===== config.mk =====
export PLATFORM = asap7
export DESIGN_NAME = mult_div_unit
export DESIGN_NICKNAME = d
export VERILOG_FILES = /design/src/rtl/mult_div_pkg.sv /design/src/rtl/mult_div_unit_div_restore_step.sv /design/src/rtl/mult_div_unit.sv
export SDC_FILE = /design/constraint.sdc
export NUM_CORES = 1
export LEC_CHECK = 0
export ABC_AREA = 1
export BUFFER_PORTS_ARGS = -buffer_cell BUFx4_ASAP7_75t_R
export CAP_MARGIN = 10
export CORE_ASPECT_RATIO = 0.75
export CORE_MARGIN = 2
export CORE_UTILIZATION = 42
export CORNER = BC
export CTS_CLUSTER_DIAMETER = 25
export DETAILED_ROUTE_END_ITERATION = 8
export PLACE_DENSITY_LB_ADDON = 0.05
export SLEW_MARGIN = 25
export SYNTH_ARGS = -nofsm -noshare
export SYNTH_HDL_FRONTEND = slang
export SYNTH_HIERARCHICAL = 1
export SYNTH_MINIMUM_KEEP_SIZE = 0
export SYNTH_SLANG_ARGS = --single-unit

===== constraint.sdc =====
# times in ps, capacitances in fF
create_clock -name clk -period 500 [get_ports clk]
set_input_delay 50 -clock clk [delete_from_list [all_inputs] [get_ports clk]]
set_output_delay 50 -clock clk [all_outputs]
set_load 1 [all_outputs]

===== src/rtl/mult_div_pkg.sv =====
// Shared types and constants for the sequential multiply/divide unit.
package mult_div_pkg;

    typedef enum logic [1:0] {
        IDLE   = 2'd0,
        MULT   = 2'd1,
        DIV    = 2'd2,
        FINISH = 2'd3
    } stateT;

    localparam int unsigned WIDTH_DEF = 32;

    // Iteration counter must hold values up to WIDTH-1 with headroom.
    localparam int unsigned CNT_W = $clog2(WIDTH_DEF) + 1;

endpackage


===== src/rtl/mult_div_unit_div_restore_step.sv =====
// One restoring-division step on {remainder, quotient} against a divisor magnitude.
module div_restore_step
    import mult_div_pkg::*;
#(
    parameter int unsigned WIDTH = WIDTH_DEF
) (
    input  logic [WIDTH-1:0] remIn,
    input  logic [WIDTH-1:0] quoIn,
    input  logic [WIDTH-1:0] divisor,
    output logic [WIDTH-1:0] remOut,
    output logic [WIDTH-1:0] quoOut
);

    logic [WIDTH:0] remShift;
    logic [WIDTH:0] diff;

    // Shift in the next dividend bit, trial-subtract, keep the result only when no borrow.
    always_comb begin
        remShift = {remIn, quoIn[WIDTH-1]};
        diff     = remShift - {1'b0, divisor};
        if (!diff[WIDTH]) begin
            remOut = diff[WIDTH-1:0];
            quoOut = {quoIn[WIDTH-2:0], 1'b1};
        end else begin
            remOut = remShift[WIDTH-1:0];
            quoOut = {quoIn[WIDTH-2:0], 1'b0};
        end
    end

endmodule


===== src/rtl/mult_div_unit.sv =====
// Sequential multiply (radix-2 Booth) / restoring divide unit feeding HI/LO.
// Optional MULT_DIV_UNSIGNED_EN adds is_unsigned for MULTU/DIVU behaviour.
module mult_div_unit
    import mult_div_pkg::*;
#(
    parameter int unsigned WIDTH = WIDTH_DEF
) (
    input  logic             clk,
    input  logic             reset,
    input  logic             mult_start,
    input  logic             div_start,
`ifdef MULT_DIV_UNSIGNED_EN
    input  logic             is_unsigned,
`endif
    input  logic [WIDTH-1:0] a_in,
    input  logic [WIDTH-1:0] b_in,
    output logic [WIDTH-1:0] hi_out,
    output logic [WIDTH-1:0] lo_out,
    output logic             busy,
    output logic             done,
    output logic             div_zero
);

    localparam int unsigned CntW = $clog2(WIDTH) + 1;

    stateT            state, stateNext;
    logic [CntW-1:0]  cnt, cntNext;
    logic [WIDTH:0]   workHi, workHiNext;
    logic [WIDTH-1:0] workLo, workLoNext;
    logic             workBit, workBitNext;
    logic [WIDTH-1:0] operand, operandNext;
    logic             opDiv, opDivNext;
    logic             negQuo, negQuoNext;
    logic             negRem, negRemNext;
    logic [WIDTH-1:0] hiNext, loNext;
    logic             busyNext, doneNext, divZeroNext;

    logic             startSigned, aNeg, bNeg;
    logic [WIDTH-1:0] magA, magB;
    logic [WIDTH-1:0] stepRem, stepQuo;
    logic [WIDTH:0]   boothSum, mExt;
    logic [WIDTH:0]   boothHi;
    logic [WIDTH-1:0] boothLo;
    logic             lastIter;

`ifdef MULT_DIV_UNSIGNED_EN
    logic             mulUnsigned, mulUnsignedNext;
    assign startSigned = !is_unsigned;
`else
    assign startSigned = 1'b1;
`endif

    // Operand sign and magnitude for the divider.
    assign aNeg = startSigned & a_in[WIDTH-1];
    assign bNeg = startSigned & b_in[WIDTH-1];
    assign magA = aNeg ? -a_in : a_in;
    assign magB = bNeg ? -b_in : b_in;
    assign lastIter = (cnt == CntW'(WIDTH - 1));

    div_restore_step #(.WIDTH(WIDTH)) uDivStep (
        .remIn  (workHi[WIDTH-1:0]),
        .quoIn  (workLo),
        .divisor(operand),
        .remOut (stepRem),
        .quoOut (stepQuo)
    );

    // One Booth iteration: add/subtract multiplicand, then arithmetic shift right.
    always_comb begin
        mExt     = {operand[WIDTH-1], operand};
        boothSum = workHi;
        case ({workLo[0], workBit})
            2'b01:   boothSum = workHi + mExt;
            2'b10:   boothSum = workHi - mExt;
            default: boothSum = workHi;
        endcase
        boothHi = {boothSum[WIDTH], boothSum[WIDTH:1]};
        boothLo = {boothSum[0], workLo[WIDTH-1:1]};
`ifdef MULT_DIV_UNSIGNED_EN
        if (mulUnsigned) begin
            mExt     = {1'b0, operand};
            boothSum = workHi + (workLo[0] ? mExt : '0);
            boothHi  = {1'b0, boothSum[WIDTH:1]};
            boothLo  = {boothSum[0], workLo[WIDTH-1:1]};
        end
`endif
    end

    // Next-state and next-output logic.
    always_comb begin
        stateNext   = state;
        cntNext     = cnt;
        workHiNext  = workHi;
        workLoNext  = workLo;
        workBitNext = workBit;
        operandNext = operand;
        opDivNext   = opDiv;
        negQuoNext  = negQuo;
        negRemNext  = negRem;
        hiNext      = hi_out;
        loNext      = lo_out;
        busyNext    = busy;
        doneNext    = 1'b0;
        divZeroNext = 1'b0;
`ifdef MULT_DIV_UNSIGNED_EN
        mulUnsignedNext = mulUnsigned;
`endif
        case (state)
            IDLE: begin
                busyNext = 1'b0;
                if (mult_start) begin
                    stateNext   = MULT;
                    cntNext     = '0;
                    workHiNext  = '0;
                    workLoNext  = b_in;
                    workBitNext = 1'b0;
                    operandNext = a_in;
                    opDivNext   = 1'b0;
                    busyNext    = 1'b1;
`ifdef MULT_DIV_UNSIGNED_EN
                    mulUnsignedNext = is_unsigned;
`endif
                end else if (div_start) begin
                    if (b_in == '0) begin
                        divZeroNext = 1'b1;
                    end else begin
                        stateNext   = DIV;
                        cntNext     = '0;
                        workHiNext  = '0;
                        workLoNext  = magA;
                        workBitNext = 1'b0;
                        operandNext = magB;
                        opDivNext   = 1'b1;
                        negQuoNext  = aNeg ^ bNeg;
                        negRemNext  = aNeg;
                        busyNext    = 1'b1;
                    end
                end
            end
            MULT: begin
                workHiNext  = boothHi;
                workLoNext  = boothLo;
                workBitNext = workLo[0];
                cntNext     = cnt + CntW'(1);
                if (lastIter) begin
                    stateNext = FINISH;
                    busyNext  = 1'b0;
                end
            end
            DIV: begin
                workHiNext = {1'b0, stepRem};
                workLoNext = stepQuo;
                cntNext    = cnt + CntW'(1);
                if (lastIter) begin
                    stateNext = FINISH;
                    busyNext  = 1'b0;
                end
            end
            FINISH: begin
                stateNext = IDLE;
                doneNext  = 1'b1;
                if (opDiv) begin
                    loNext = negQuo ? -workLo : workLo;
                    hiNext = negRem ? -workHi[WIDTH-1:0] : workHi[WIDTH-1:0];
                end else begin
                    loNext = workLo;
                    hiNext = workHi[WIDTH-1:0];
                end
            end
            default: begin
                stateNext = IDLE;
                busyNext  = 1'b0;
            end
        endcase
    end

    // State, datapath and output registers with synchronous reset.
    always_ff @(posedge clk) begin
        if (reset) begin
            state    <= IDLE;
            cnt      <= '0;
            workHi   <= '0;
            workLo   <= '0;
            workBit  <= 1'b0;
            operand  <= '0;
            opDiv    <= 1'b0;
            negQuo   <= 1'b0;
            negRem   <= 1'b0;
            hi_out   <= '0;
            lo_out   <= '0;
            busy     <= 1'b0;
            done     <= 1'b0;
            div_zero <= 1'b0;
`ifdef MULT_DIV_UNSIGNED_EN
            mulUnsigned <= 1'b0;
`endif
        end else begin
            state    <= stateNext;
            cnt      <= cntNext;
            workHi   <= workHiNext;
            workLo   <= workLoNext;
            workBit  <= workBitNext;
            operand  <= operandNext;
            opDiv    <= opDivNext;
            negQuo   <= negQuoNext;
            negRem   <= negRemNext;
            hi_out   <= hiNext;
            lo_out   <= loNext;
            busy     <= busyNext;
            done     <= doneNext;
            div_zero <= divZeroNext;
`ifdef MULT_DIV_UNSIGNED_EN
            mulUnsigned <= mulUnsignedNext;
`endif
        end
    end

endmodule


==> results of run 1 <==
## layout by cell type, fill, tap and decap left out, types with 4 or more instances in the layout
| cell type | n |
|---|---|
| INVx2 | 12 |
| AND2x2 | 69 |
| NOR2x2 | 19 |
| NOR3x1 | 20 |
| NAND2x2 | 24 |
| OR5x1 | 7 |
| BUFx4 | 134 |
| AND4x1 | 17 |
| AO221x1 | 9 |
| BUFx6f | 5 |
| OR2x2 | 9 |
| OA21x2 | 141 |
| CKINVDCx5p33 | 4 |
| XOR2x2 | 193 |
| AND3x1 | 59 |
| MAJx2 | 4 |
| INVx1 | 388 |
| OAI21x1 | 251 |
| AO21x1 | 230 |
| BUFx16f | 16 |
| NAND3x1 | 29 |
| NOR2x1 | 335 |
| AOI211x1 | 11 |
| DFFHQNx1 | 176 |
| NAND2x1 | 276 |
| BUFx3 | 25 |
| XNOR2x2 | 26 |
| AND5x1 | 4 |
| AO22x1 | 16 |
| AOI22x1 | 22 |
| AOI21x1 | 312 |
| OR4x1 | 5 |
## worst max-delay path by stage
stage,from,end,cells after the start
floorplan,workLo[0],workHi[24],21
global placement,operand[0],workHi[17],16
detailed placement,operand[0],workHi[17],16
CTS,workLo[0],workHi[22],17
global route,workLo[0],workHi[22],17
finish,workLo[0],workHi[22],17
## flip-flops by register name, indices dropped and copies added (netlist names)
name,cells
negRem,1
busy,1
opDiv,1
done,1
workBit,1
div_zero,1
cnt,6
workHi,33
operand,32
negQuo,1
hi_out,32
lo_out,32
workLo,32
state,2
## metal layers
layer / wire (µm) / up-vias / track usage
M1: - / 9317 / -
M2: 3980 / 13600 / 0.275
M3: 3810 / 1161 / 0.190
M4: 745 / 135 / 0.0304
M5: 199 / 0 / 0.0146
M6: 0 / 0 / 0
M7: 0 / - / 0
## cell usage after synthesis (11+ instances only)
cell	count	area share
AND3x1	59	0.016
NAND3x1	29	0.015
AND4x1	17	0.0055
OA21x2	141	0.046
DFFHQNx1	176	0.16
BUFx3	30	0.0083
XOR2x2	193	0.098
AO22x1	16	0.0066
NOR2x1	337	0.093
AO21x1	230	0.064
INVx1	391	0.054
NOR2x2	17	0.0078
BUFx2	149	0.034
NOR3x1	20	0.010
AOI211x1	11	0.0061
XNOR2x2	26	0.013
OAI21x1	251	0.093
AOI22x1	22	0.010
NAND2x2	24	0.011
AND2x2	69	0.019
AOI21x1	312	0.12
NAND2x1	276	0.076
## metrics by stage
stage	std cells	power, mW	area (µm²)	hold slack, ps
finish	3106	8.03	332	6.81
global route	3106	8.35	332	4.00
CTS	3106	8.03	332	3.16
detailed placement	3074	7.38	324	38.1
global placement	3074	7.36	324	37.8
floorplan	2883	6.73	316	36.5
## final cells by class
type                       count  share of cell area
multi-input combinational   2114               0.697
sequential                   176               0.154
inverter                     402              0.0537
timing repair buffer         164              0.0499
tap                          218              0.0191
clock buffer                  20              0.0180
clock inverter                12             0.00781
## cell families (layout without fill, tap and decap cells)
group                      after synthesis  count (layout)  synth area share
AOI/OAI and AO/OA                     1003            1003             0.349
xor gates and xnor gates               223             223             0.113
adders and majority gates                7               7           0.00360
buffers and inverters                  593             598             0.104
DFF                                    176             176             0.162
and+or+nand+nor                        881             881             0.267
## power groups by stage
stage / Sequential [mW] / Clock, mW / Combinational [mW]
after floorplan: 1.01 / 0 / 5.72
after global placement: 1.13 / 0 / 6.23
after detailed placement: 1.13 / 0 / 6.25
after CTS: 1.11 / 0.651 / 6.27
after global routing: 1.13 / 0.669 / 6.55
final: 1.11 / 0.643 / 6.28
## critical path, cell delays in order (launching register included)
cell	delay (ps)
DFFHQNx1	54
INVx3	17
NAND2x2	35
NAND2x1	12
XOR2x2	24
FAx1	38
FAx1	33
INVx1	16
OAI21x1	13
AOI21x1	15
AOI21x1	17
OAI21x1	21
AOI21x1	18
NOR2x1	25
NOR2x1	13
XOR2x2	21
AO21x1	17
AOI21x1	8
==> summary.txt, run 1 <==
Pwr
  – Peak VDD IR: roughly 6000 µV
  – Cell Int Power: ~3.6 mW
  – Cell area power density: 24200 mW/mm²
  – Combinational share of power: 0.781
  – Reg power frac: 0.139
  – Net Sw Frac: 0.547
  – Clock Power Share: 0.080
  – Static leakage: about 220 nW
  – Sw Pwr: about 4.4 mW

STA
  – Slew Viols, Final: 0
  – Period utilization: 0.832
  – RSZ-0062 raised after global routing: no
  – Final Skew: 6.92 ps
  – Final hold viol count: 0
  – Final worst path period need: 416 ps
  – Final setup viols: 0
  – Worst rel slew slack: 0.302
  – Final worst slack: about 84 ps
  – Total negative slack: 0 ps
  – F_max: about 2.4 GHz
  – Worst slew pin tran: approximately 220 ps

Clock tree
  – Clock Path Buffers: 2
  – Setup repair bufs after CTS: 0
  – Clock Latency Late Sink: roughly 65 ps
  – TritonCTS Buffers: 17
  – Clock root cell: BUFx8
  – Post-CTS sizing: 0
  – Clock transition at path regs: roughly 14 ps
  – Hold Buf Count CTS: 0
  – H-tree depth: 4
  – Clk sinks: between 150 and 200
  – CTS tree: done

Setup path
  – Reg2Reg Depth: 17
  – Crit path DAT: around 470 ps
  – Crit start category: register
  – CP Capture Type: register
  – RR Endpoint: workHi[22]
  – Worst r2r src: workLo[0]
  – Critical Path RT: approximately 550 ps
  – FF-to-FF setup slack: 84 ps
  – CP max FO: 15
  – Kind of critical path: reg2reg

Yosys
  – Ys flop type: DFFHQNx1
  – Cell area after synthesis: about 320 µm²
  – Synthesized net count: 2954
  – Synth unique cells: 46
  – Post-Syn Area per Cell: 0.110 µm²
  – YS warnings: 33
  – Post-synthesis async set-or-reset flop share: 0
  – Flops & latches, synth: about 180
  – Cells after Synth: 2883
  – Seq/Total Area, Yosys: 0.162

Routing
  – Routed len/inst: 2.81 µm
  – Drt pass-1 iters: 4
  – Residual DRC count: 0
  – Routed vias/inst: approximately 7.8
  – Post-route ant nets: 0
  – Vias: roughly 24000
  – Final Routed Wirelength: ~8700 µm
  – Iteration-0 DRC Markers: 400

Worst hold path
  – Worst hold endpoint: div_zero
  – Hold Path Class: in2reg
  – Min-delay src: div_start
  – Hold Path Depth: 2

Global route
  – Grt ovf: 0
  – Vias in the first global route: ~21000
  – GRT Overall Usage: 0.105
  – First-pass GRT wire length: between 10000 and 15000 µm
  – Largest net degree at the start of global routing: between 80 and 90

Floorplan
  – Full die area: about 990 µm²
  – Die width: around 36 µm
  – Rows: 87
  – Die Y: 27.7 µm
  – Initial Utilization: 0.426
  – Core footprint: about 740 µm²
  – Boundary Pins: between 100 and 150

Placement
  – Port buffer count: roughly 130
  – Worst slack, placed: ~86 ps
  – Gpl congestion: ~0.60
  – DP Wirelength: between 7000 and 8000 µm

Cells and area
  – Layout Utilization: 0.448
  – Ratio of cells with drive above 1 in the final layout: 0.244
  – Antenna Cells: 0
  – Register Area: 51.3 µm²
  – Nets: roughly 2900
  – Multi-input combinational cell area: roughly 230 µm²
  – Fill cells: about 4000
  – Synthesis-to-layout area growth: 5.23%

Outcome
  – Outcome: finished, final reports clean

Job
  – Maxcap violations: 0
Power figures use the tool's default switching activity.
==> run 2: changes to the inputs <==
clock period = 400 ps   (was 500 ps; I/O delays follow)
==> summary.txt, run 2 (synthesis results as in run 1) <==
Placement
  – Port buffer count: approximately 130
  – Worst slack, placed: between 15 and 20 ps
  – Gpl congestion: around 0.6
  – DP Wirelength: around 7200 µm
  – Area after DPL: roughly 330 µm²

Cells and area
  – Synthesis-to-layout area growth: 6.94%
  – Nets: 3001
  – Finished Cell Area: 338 µm²
  – Layout Utilization: 0.455
  – Commonest non-fill, non-tap cells in the layout: 388 x INVx1, 335 x NOR2x1, 312 x AOI21x1, 276 x NAND2x1, 251 x OAI21x1
  – Ratio of cells with drive above 1 in the final layout: 0.259
  – Commonest non-fill, non-tap cell in the layout: INVx1
  – Largest Register: workHi
  – Max FFs per register: 33
  – Antenna Cells: 0

Setup path
  – Reg2Reg Depth: 16
  – FF-to-FF setup slack: ~19 ps
  – Worst setup path endpoint: workHi[22]
  – Worst r2r src: operand[0]
  – Crit path from: operand[0]
  – Slowest cell on the critical path: DFFHQNx1
  – Crit path depth: 16
  – RR Endpoint: workHi[22]
  – Crit path DAT: 433 ps
  – CP bufs+invs: 2
  – Crit path max-delay family: compound AO/OA/AOI/OAI gates
  – Worst path max stage delay: approximately 53 ps
  – CP Capture Type: register
  – Crit-path most repeated cell: AOI21x1
  – Kind of critical path: reg2reg
  – CP max FO: 5
  – Critical-path cell list: INVx1 -> NAND2x1 -> XOR2x2 -> FAx1 -> FAx1 -> INVx1 -> OAI21x1 -> AOI21x1 -> AOI21x1 -> OAI21x1 -> AOI21x1 -> NOR2x1 -> NOR2x1 -> XOR2x2 -> AO21x1 -> AOI21x1
  – Crit start category: register
  – Critical Path RT: between 400 and 500 ps

Routing
  – Drt pass-1 iters: 4
  – Routed vias/inst: around 7.7
  – Routed len/inst: around 2.8 µm
  – Residual DRC count: 0
  – Vias: 24500
  – Final Routed Wirelength: 8750 µm
  – Post-route ant nets: 0
  – Iteration-0 DRC Markers: 438

Pwr
  – Cell area power density: about 30000 mW/mm²
  – Reg power frac: 0.134
  – Cell Int Power: 4.64 mW
  – Sw Pwr: roughly 5.5 mW
  – Clock Power Share: 0.080
  – Net Sw Frac: 0.544
  – Static leakage: roughly 230 nW
  – Combinational share of power: 0.786
  – Peak VDD IR: about 9500 µV

Clock tree
  – CTS tree: done
  – TritonCTS Buffers: 17
  – Clock Latency Late Sink: 65 ps
  – Clock Path Buffers: 2
  – Clock root cell: BUFx8
  – Clk sinks: around 180
  – H-tree depth: 4
  – Clock transition at path regs: about 14 ps

Global route
  – Largest net degree at the start of global routing: 97
  – First-pass GRT wire length: approximately 13000 µm
  – GRT Overall Usage: 0.105
  – Grt ovf: 0
  – Vias in the first global route: approximately 21000

Job
  – Maxcap violations: 0

STA
  – WHS: ~7.8 ps
  – Final hold viol count: 0
  – Slew Viols, Final: 0
  – Worst slew pin tran: ~210 ps
  – Final setup viols: 0
  – Final worst slack: 19.3 ps
  – Worst rel slew slack: 0.343
  – RSZ-0062 raised after global routing: no
  – Final worst path period need: approximately 380 ps
  – Final Skew: approximately 6.4 ps
  – Period utilization: 0.952
  – F_max: 2.63 GHz

Worst hold path
  – Hold Path Class: in2reg

Floorplan
  – Die width: approximately 36 µm
  – Initial Utilization: 0.426
  – Die Y: approximately 28 µm
  – Full die area: around 990 µm²
  – Rows: 87
  – Boundary Pins: about 140
  – Core footprint: about 740 µm²

Outcome
  – Outcome: finished, final reports clean
[run 2: cell types whose count changed in the layout (fill, tap and decap cells not counted), moves of 2 or more]
cell,delta
BUFx3,+50
CKINVDCx5p33,-3
INVx6,+2
BUFx6f,+3
INVx3,-2
CKINVDCx6p67,+2
[run 2: metal layers]
layer  up-vias  wire length (µm)  track usage
M7           -                 0            0
M6           0                 0            0
M5           0               205       0.0153
M4         129               676       0.0251
M3        1130              3810        0.190
M2       13800              4050        0.280
M1        9423                 -            -
[run 2: how the worst min path moves through the flow]
stage	from	end	slack, ps	cells after the start
finish	a_in[17]	operand[17]	8	3
global route	div_start	div_zero	5	3
CTS	a_in[17]	operand[17]	4	3
detailed placement	negRem	negRem	39	1
global placement	negRem	negRem	38	1
floorplan	negRem	negRem	37	1
[run 2: layout make-up]
cell class	instances	area, µm²
multi-input cells	2114	232
flip-flops and latches	176	51.3
repair buffers	219	21.8
fillers	4046	404
well taps	218	6.36
clock inverters	13	2.87
inverters	402	17.8
clock buffers	19	5.86
[run 2: timing repair]
action	in CTS	in global routing
resized for setup	0	0
setup buffers	0	1
setup endpoints to repair	0	1
hold buffers	1	0
hold endpoints to repair	1	0
[run 2: stage by stage]
step / TNS, ps / cells / power (mW)
floorplan: -2.21 / 2883 / 8.42
global placement: 0 / 3126 / 9.33
detailed placement: 0 / 3126 / 9.36
CTS: 0 / 3159 / 10.2
global route: 0 / 3161 / 10.6
finish: 0 / 3161 / 10.2
[run 2: worst min-delay path, cell delays in order]
cell and delay [ps]:
BUFx4 18, OAI22x1 11, AOI211x1 12
[run 2: power by group through the flow]
stage	Clock, mW	Sequential [mW]	Combinational (mW)
after global placement	0	1.39	7.95
after CTS	0.828	1.36	7.99
after global routing	0.848	1.38	8.34
after floorplan	0	1.26	7.16
after detailed placement	0	1.39	7.97
final	0.818	1.36	8.00
==> run 3: changes to the inputs <==
clock period = 390 ps   (was 400 ps; I/O delays follow)
==> summary.txt, run 3 (synthesis results as in run 1) <==
Cells and area
  – Max FFs per register: 33
  – Synthesis-to-layout area growth: 7.45%
  – Antenna Cells: 0
  – Fill cells: around 4100
  – Ratio of cells with drive above 1 in the final layout: 0.261
  – Commonest non-fill, non-tap cell in the layout: INVx1
  – Non-Filler Instances: around 3200
  – Layout Utilization: 0.457
  – Nets: about 3000
  – Finished Cell Area: 339 µm²
  – Commonest non-fill, non-tap cells in the layout: 388 x INVx1, 335 x NOR2x1, 312 x AOI21x1, 275 x NAND2x1, 251 x OAI21x1
  – Largest Register: workHi

Setup path
  – Slowest cell on the critical path: DFFHQNx1
  – Crit path DAT: 419 ps
  – Kind of critical path: reg2reg
  – Crit-path most repeated cell: AOI21x1
  – Critical-path cell list: INVx1 -> INVx1 -> FAx1 -> OAI21x1 -> AOI21x1 -> NAND2x1 -> AOI21x1 -> OAI21x1 -> AOI21x1 -> BUFx3 -> OAI21x1 -> NAND2x1 -> AND3x1 -> AOI21x1 -> AOI21x1
  – Crit start category: register
  – Worst r2r src: workHi[0]
  – Critical Path RT: roughly 440 ps
  – Worst path max stage delay: a little under 50 ps
  – CP Capture Type: register
  – Crit path from: workHi[0]
  – CP max FO: 15

Routing
  – Post-route ant nets: 0
  – Iteration-0 DRC Markers: 400
  – Residual DRC count: 0
  – Routed vias/inst: approximately 7.7
  – Vias: 24400
  – Drt pass-1 iters: 4
  – Final Routed Wirelength: approximately 8700 µm
  – Routed len/inst: 2.75 µm

Pwr
  – Reg power frac: 0.130
  – Net Sw Frac: 0.540
  – Combinational share of power: 0.786
  – Sw Pwr: 5.69 mW
  – Clock Power Share: 0.084
  – Cell Int Power: 4.84 mW
  – Peak VDD IR: approximately 13000 µV
  – Total power: roughly 11 mW
  – Static leakage: about 230 nW
  – Cell area power density: about 31000 mW/mm²

Global route
  – Grt ovf: 0
  – Vias in the first global route: 21500
  – Largest net degree at the start of global routing: between 90 and 100
  – GRT Overall Usage: 0.104
  – First-pass GRT wire length: 12800 µm

Floorplan
  – Die width: about 36 µm
  – Initial Utilization: 0.426
  – Die Y: 27.7 µm
  – Rows: 87
  – Core footprint: around 740 µm²
  – Boundary Pins: between 100 and 150
  – Full die area: approximately 990 µm²

STA
  – Total negative slack: 0 ps
  – Final hold viol count: 0
  – RSZ-0062 raised after global routing: no
  – Final Skew: 6.95 ps
  – F_max: roughly 2.7 GHz
  – Worst slew pin tran: 236 ps
  – Final worst slack: approximately 19 ps
  – Final worst path period need: around 370 ps
  – Period utilization: 0.950
  – Slew Viols, Final: 0
  – Final setup viols: 0
  – WHS: roughly 3.5 ps
  – Worst rel slew slack: 0.262

Worst hold path
  – Min-delay src: a_in[17]
  – Hold Path Class: in2reg

Placement
  – DP Wirelength: 7210 µm
  – Gpl congestion: about 0.6
  – Port buffer count: roughly 130
  – Placed Instances: between 3000 and 4000
  – Area after DPL: between 300 and 400 µm²
  – Worst slack, placed: about 18 ps

Job
  – Maxcap violations: 0

Clock tree
  – Clk sinks: 176
  – Clock root cell: BUFx8
  – Clock Path Buffers: 2
  – CTS tree: done
  – H-tree depth: 4
  – TritonCTS Buffers: 17
  – Clock Latency Late Sink: 66 ps
  – Clock transition at path regs: 17 ps

Outcome
  – Outcome: finished, final reports clean
==> run 3: power groups by stage <==
stage / clock network, mW / logic, mW / registers (mW)
3_3_place_gp: 0 / 8.20 / 1.40
2_1_floorplan: 0 / 7.35 / 1.30
5_1_grt: 0.912 / 8.63 / 1.39
6_report: 0.882 / 8.28 / 1.37
3_5_place_dp: 0 / 8.23 / 1.40
4_1_cts: 0.891 / 8.25 / 1.38
==> run 3: worst paths after layout <==
check / endpoint / slack [ps] / cells after the start
setup / recovery: workHi[31] / 19 / 15
hold / removal: operand[17] / 4 / 3
setup reg to reg: workHi[31] / 19 / 15
hold reg to reg: negRem / 38 / 1
==> run 3: repair_timing <==
item / in CTS / in global routing
hold endpoints to repair: 1 / 0
hold buffers: 1 / 0
endpoints found under the setup margin: 0 / 7
resized for setup: 0 / 0
setup buffers: 0 / 4
==> run 3: layout make-up <==
type                    instances  area (µm²)  area share
well taps                     218        6.36      0.0187
clock inverters                13        2.95     0.00868
clock buffers                  19        6.18      0.0182
multi-input cells            2114         232       0.683
repair buffers                227        23.0      0.0677
flip-flops and latches        176        51.3       0.151
inverters                     402        17.8      0.0526
==> run 3: worst max-delay path, delay by kind of cell (launching register included) <==
kind	cells	cell delay, ps
buffers and inverters	3	90
DFF	1	49
adders and majority gates	1	31
AOI/OAI and AO/OA	8	122
and+or+nand+nor	3	46
==> run 3: layer usage <==
metal  vias up  global-route usage  wire length, µm
M1        9439                   -                -
M2       13700               0.277             4040
M3        1096               0.191             3830
M5           0              0.0128              167
M4         123              0.0251              674
M7           -                   0                0
M6           0                   0                0
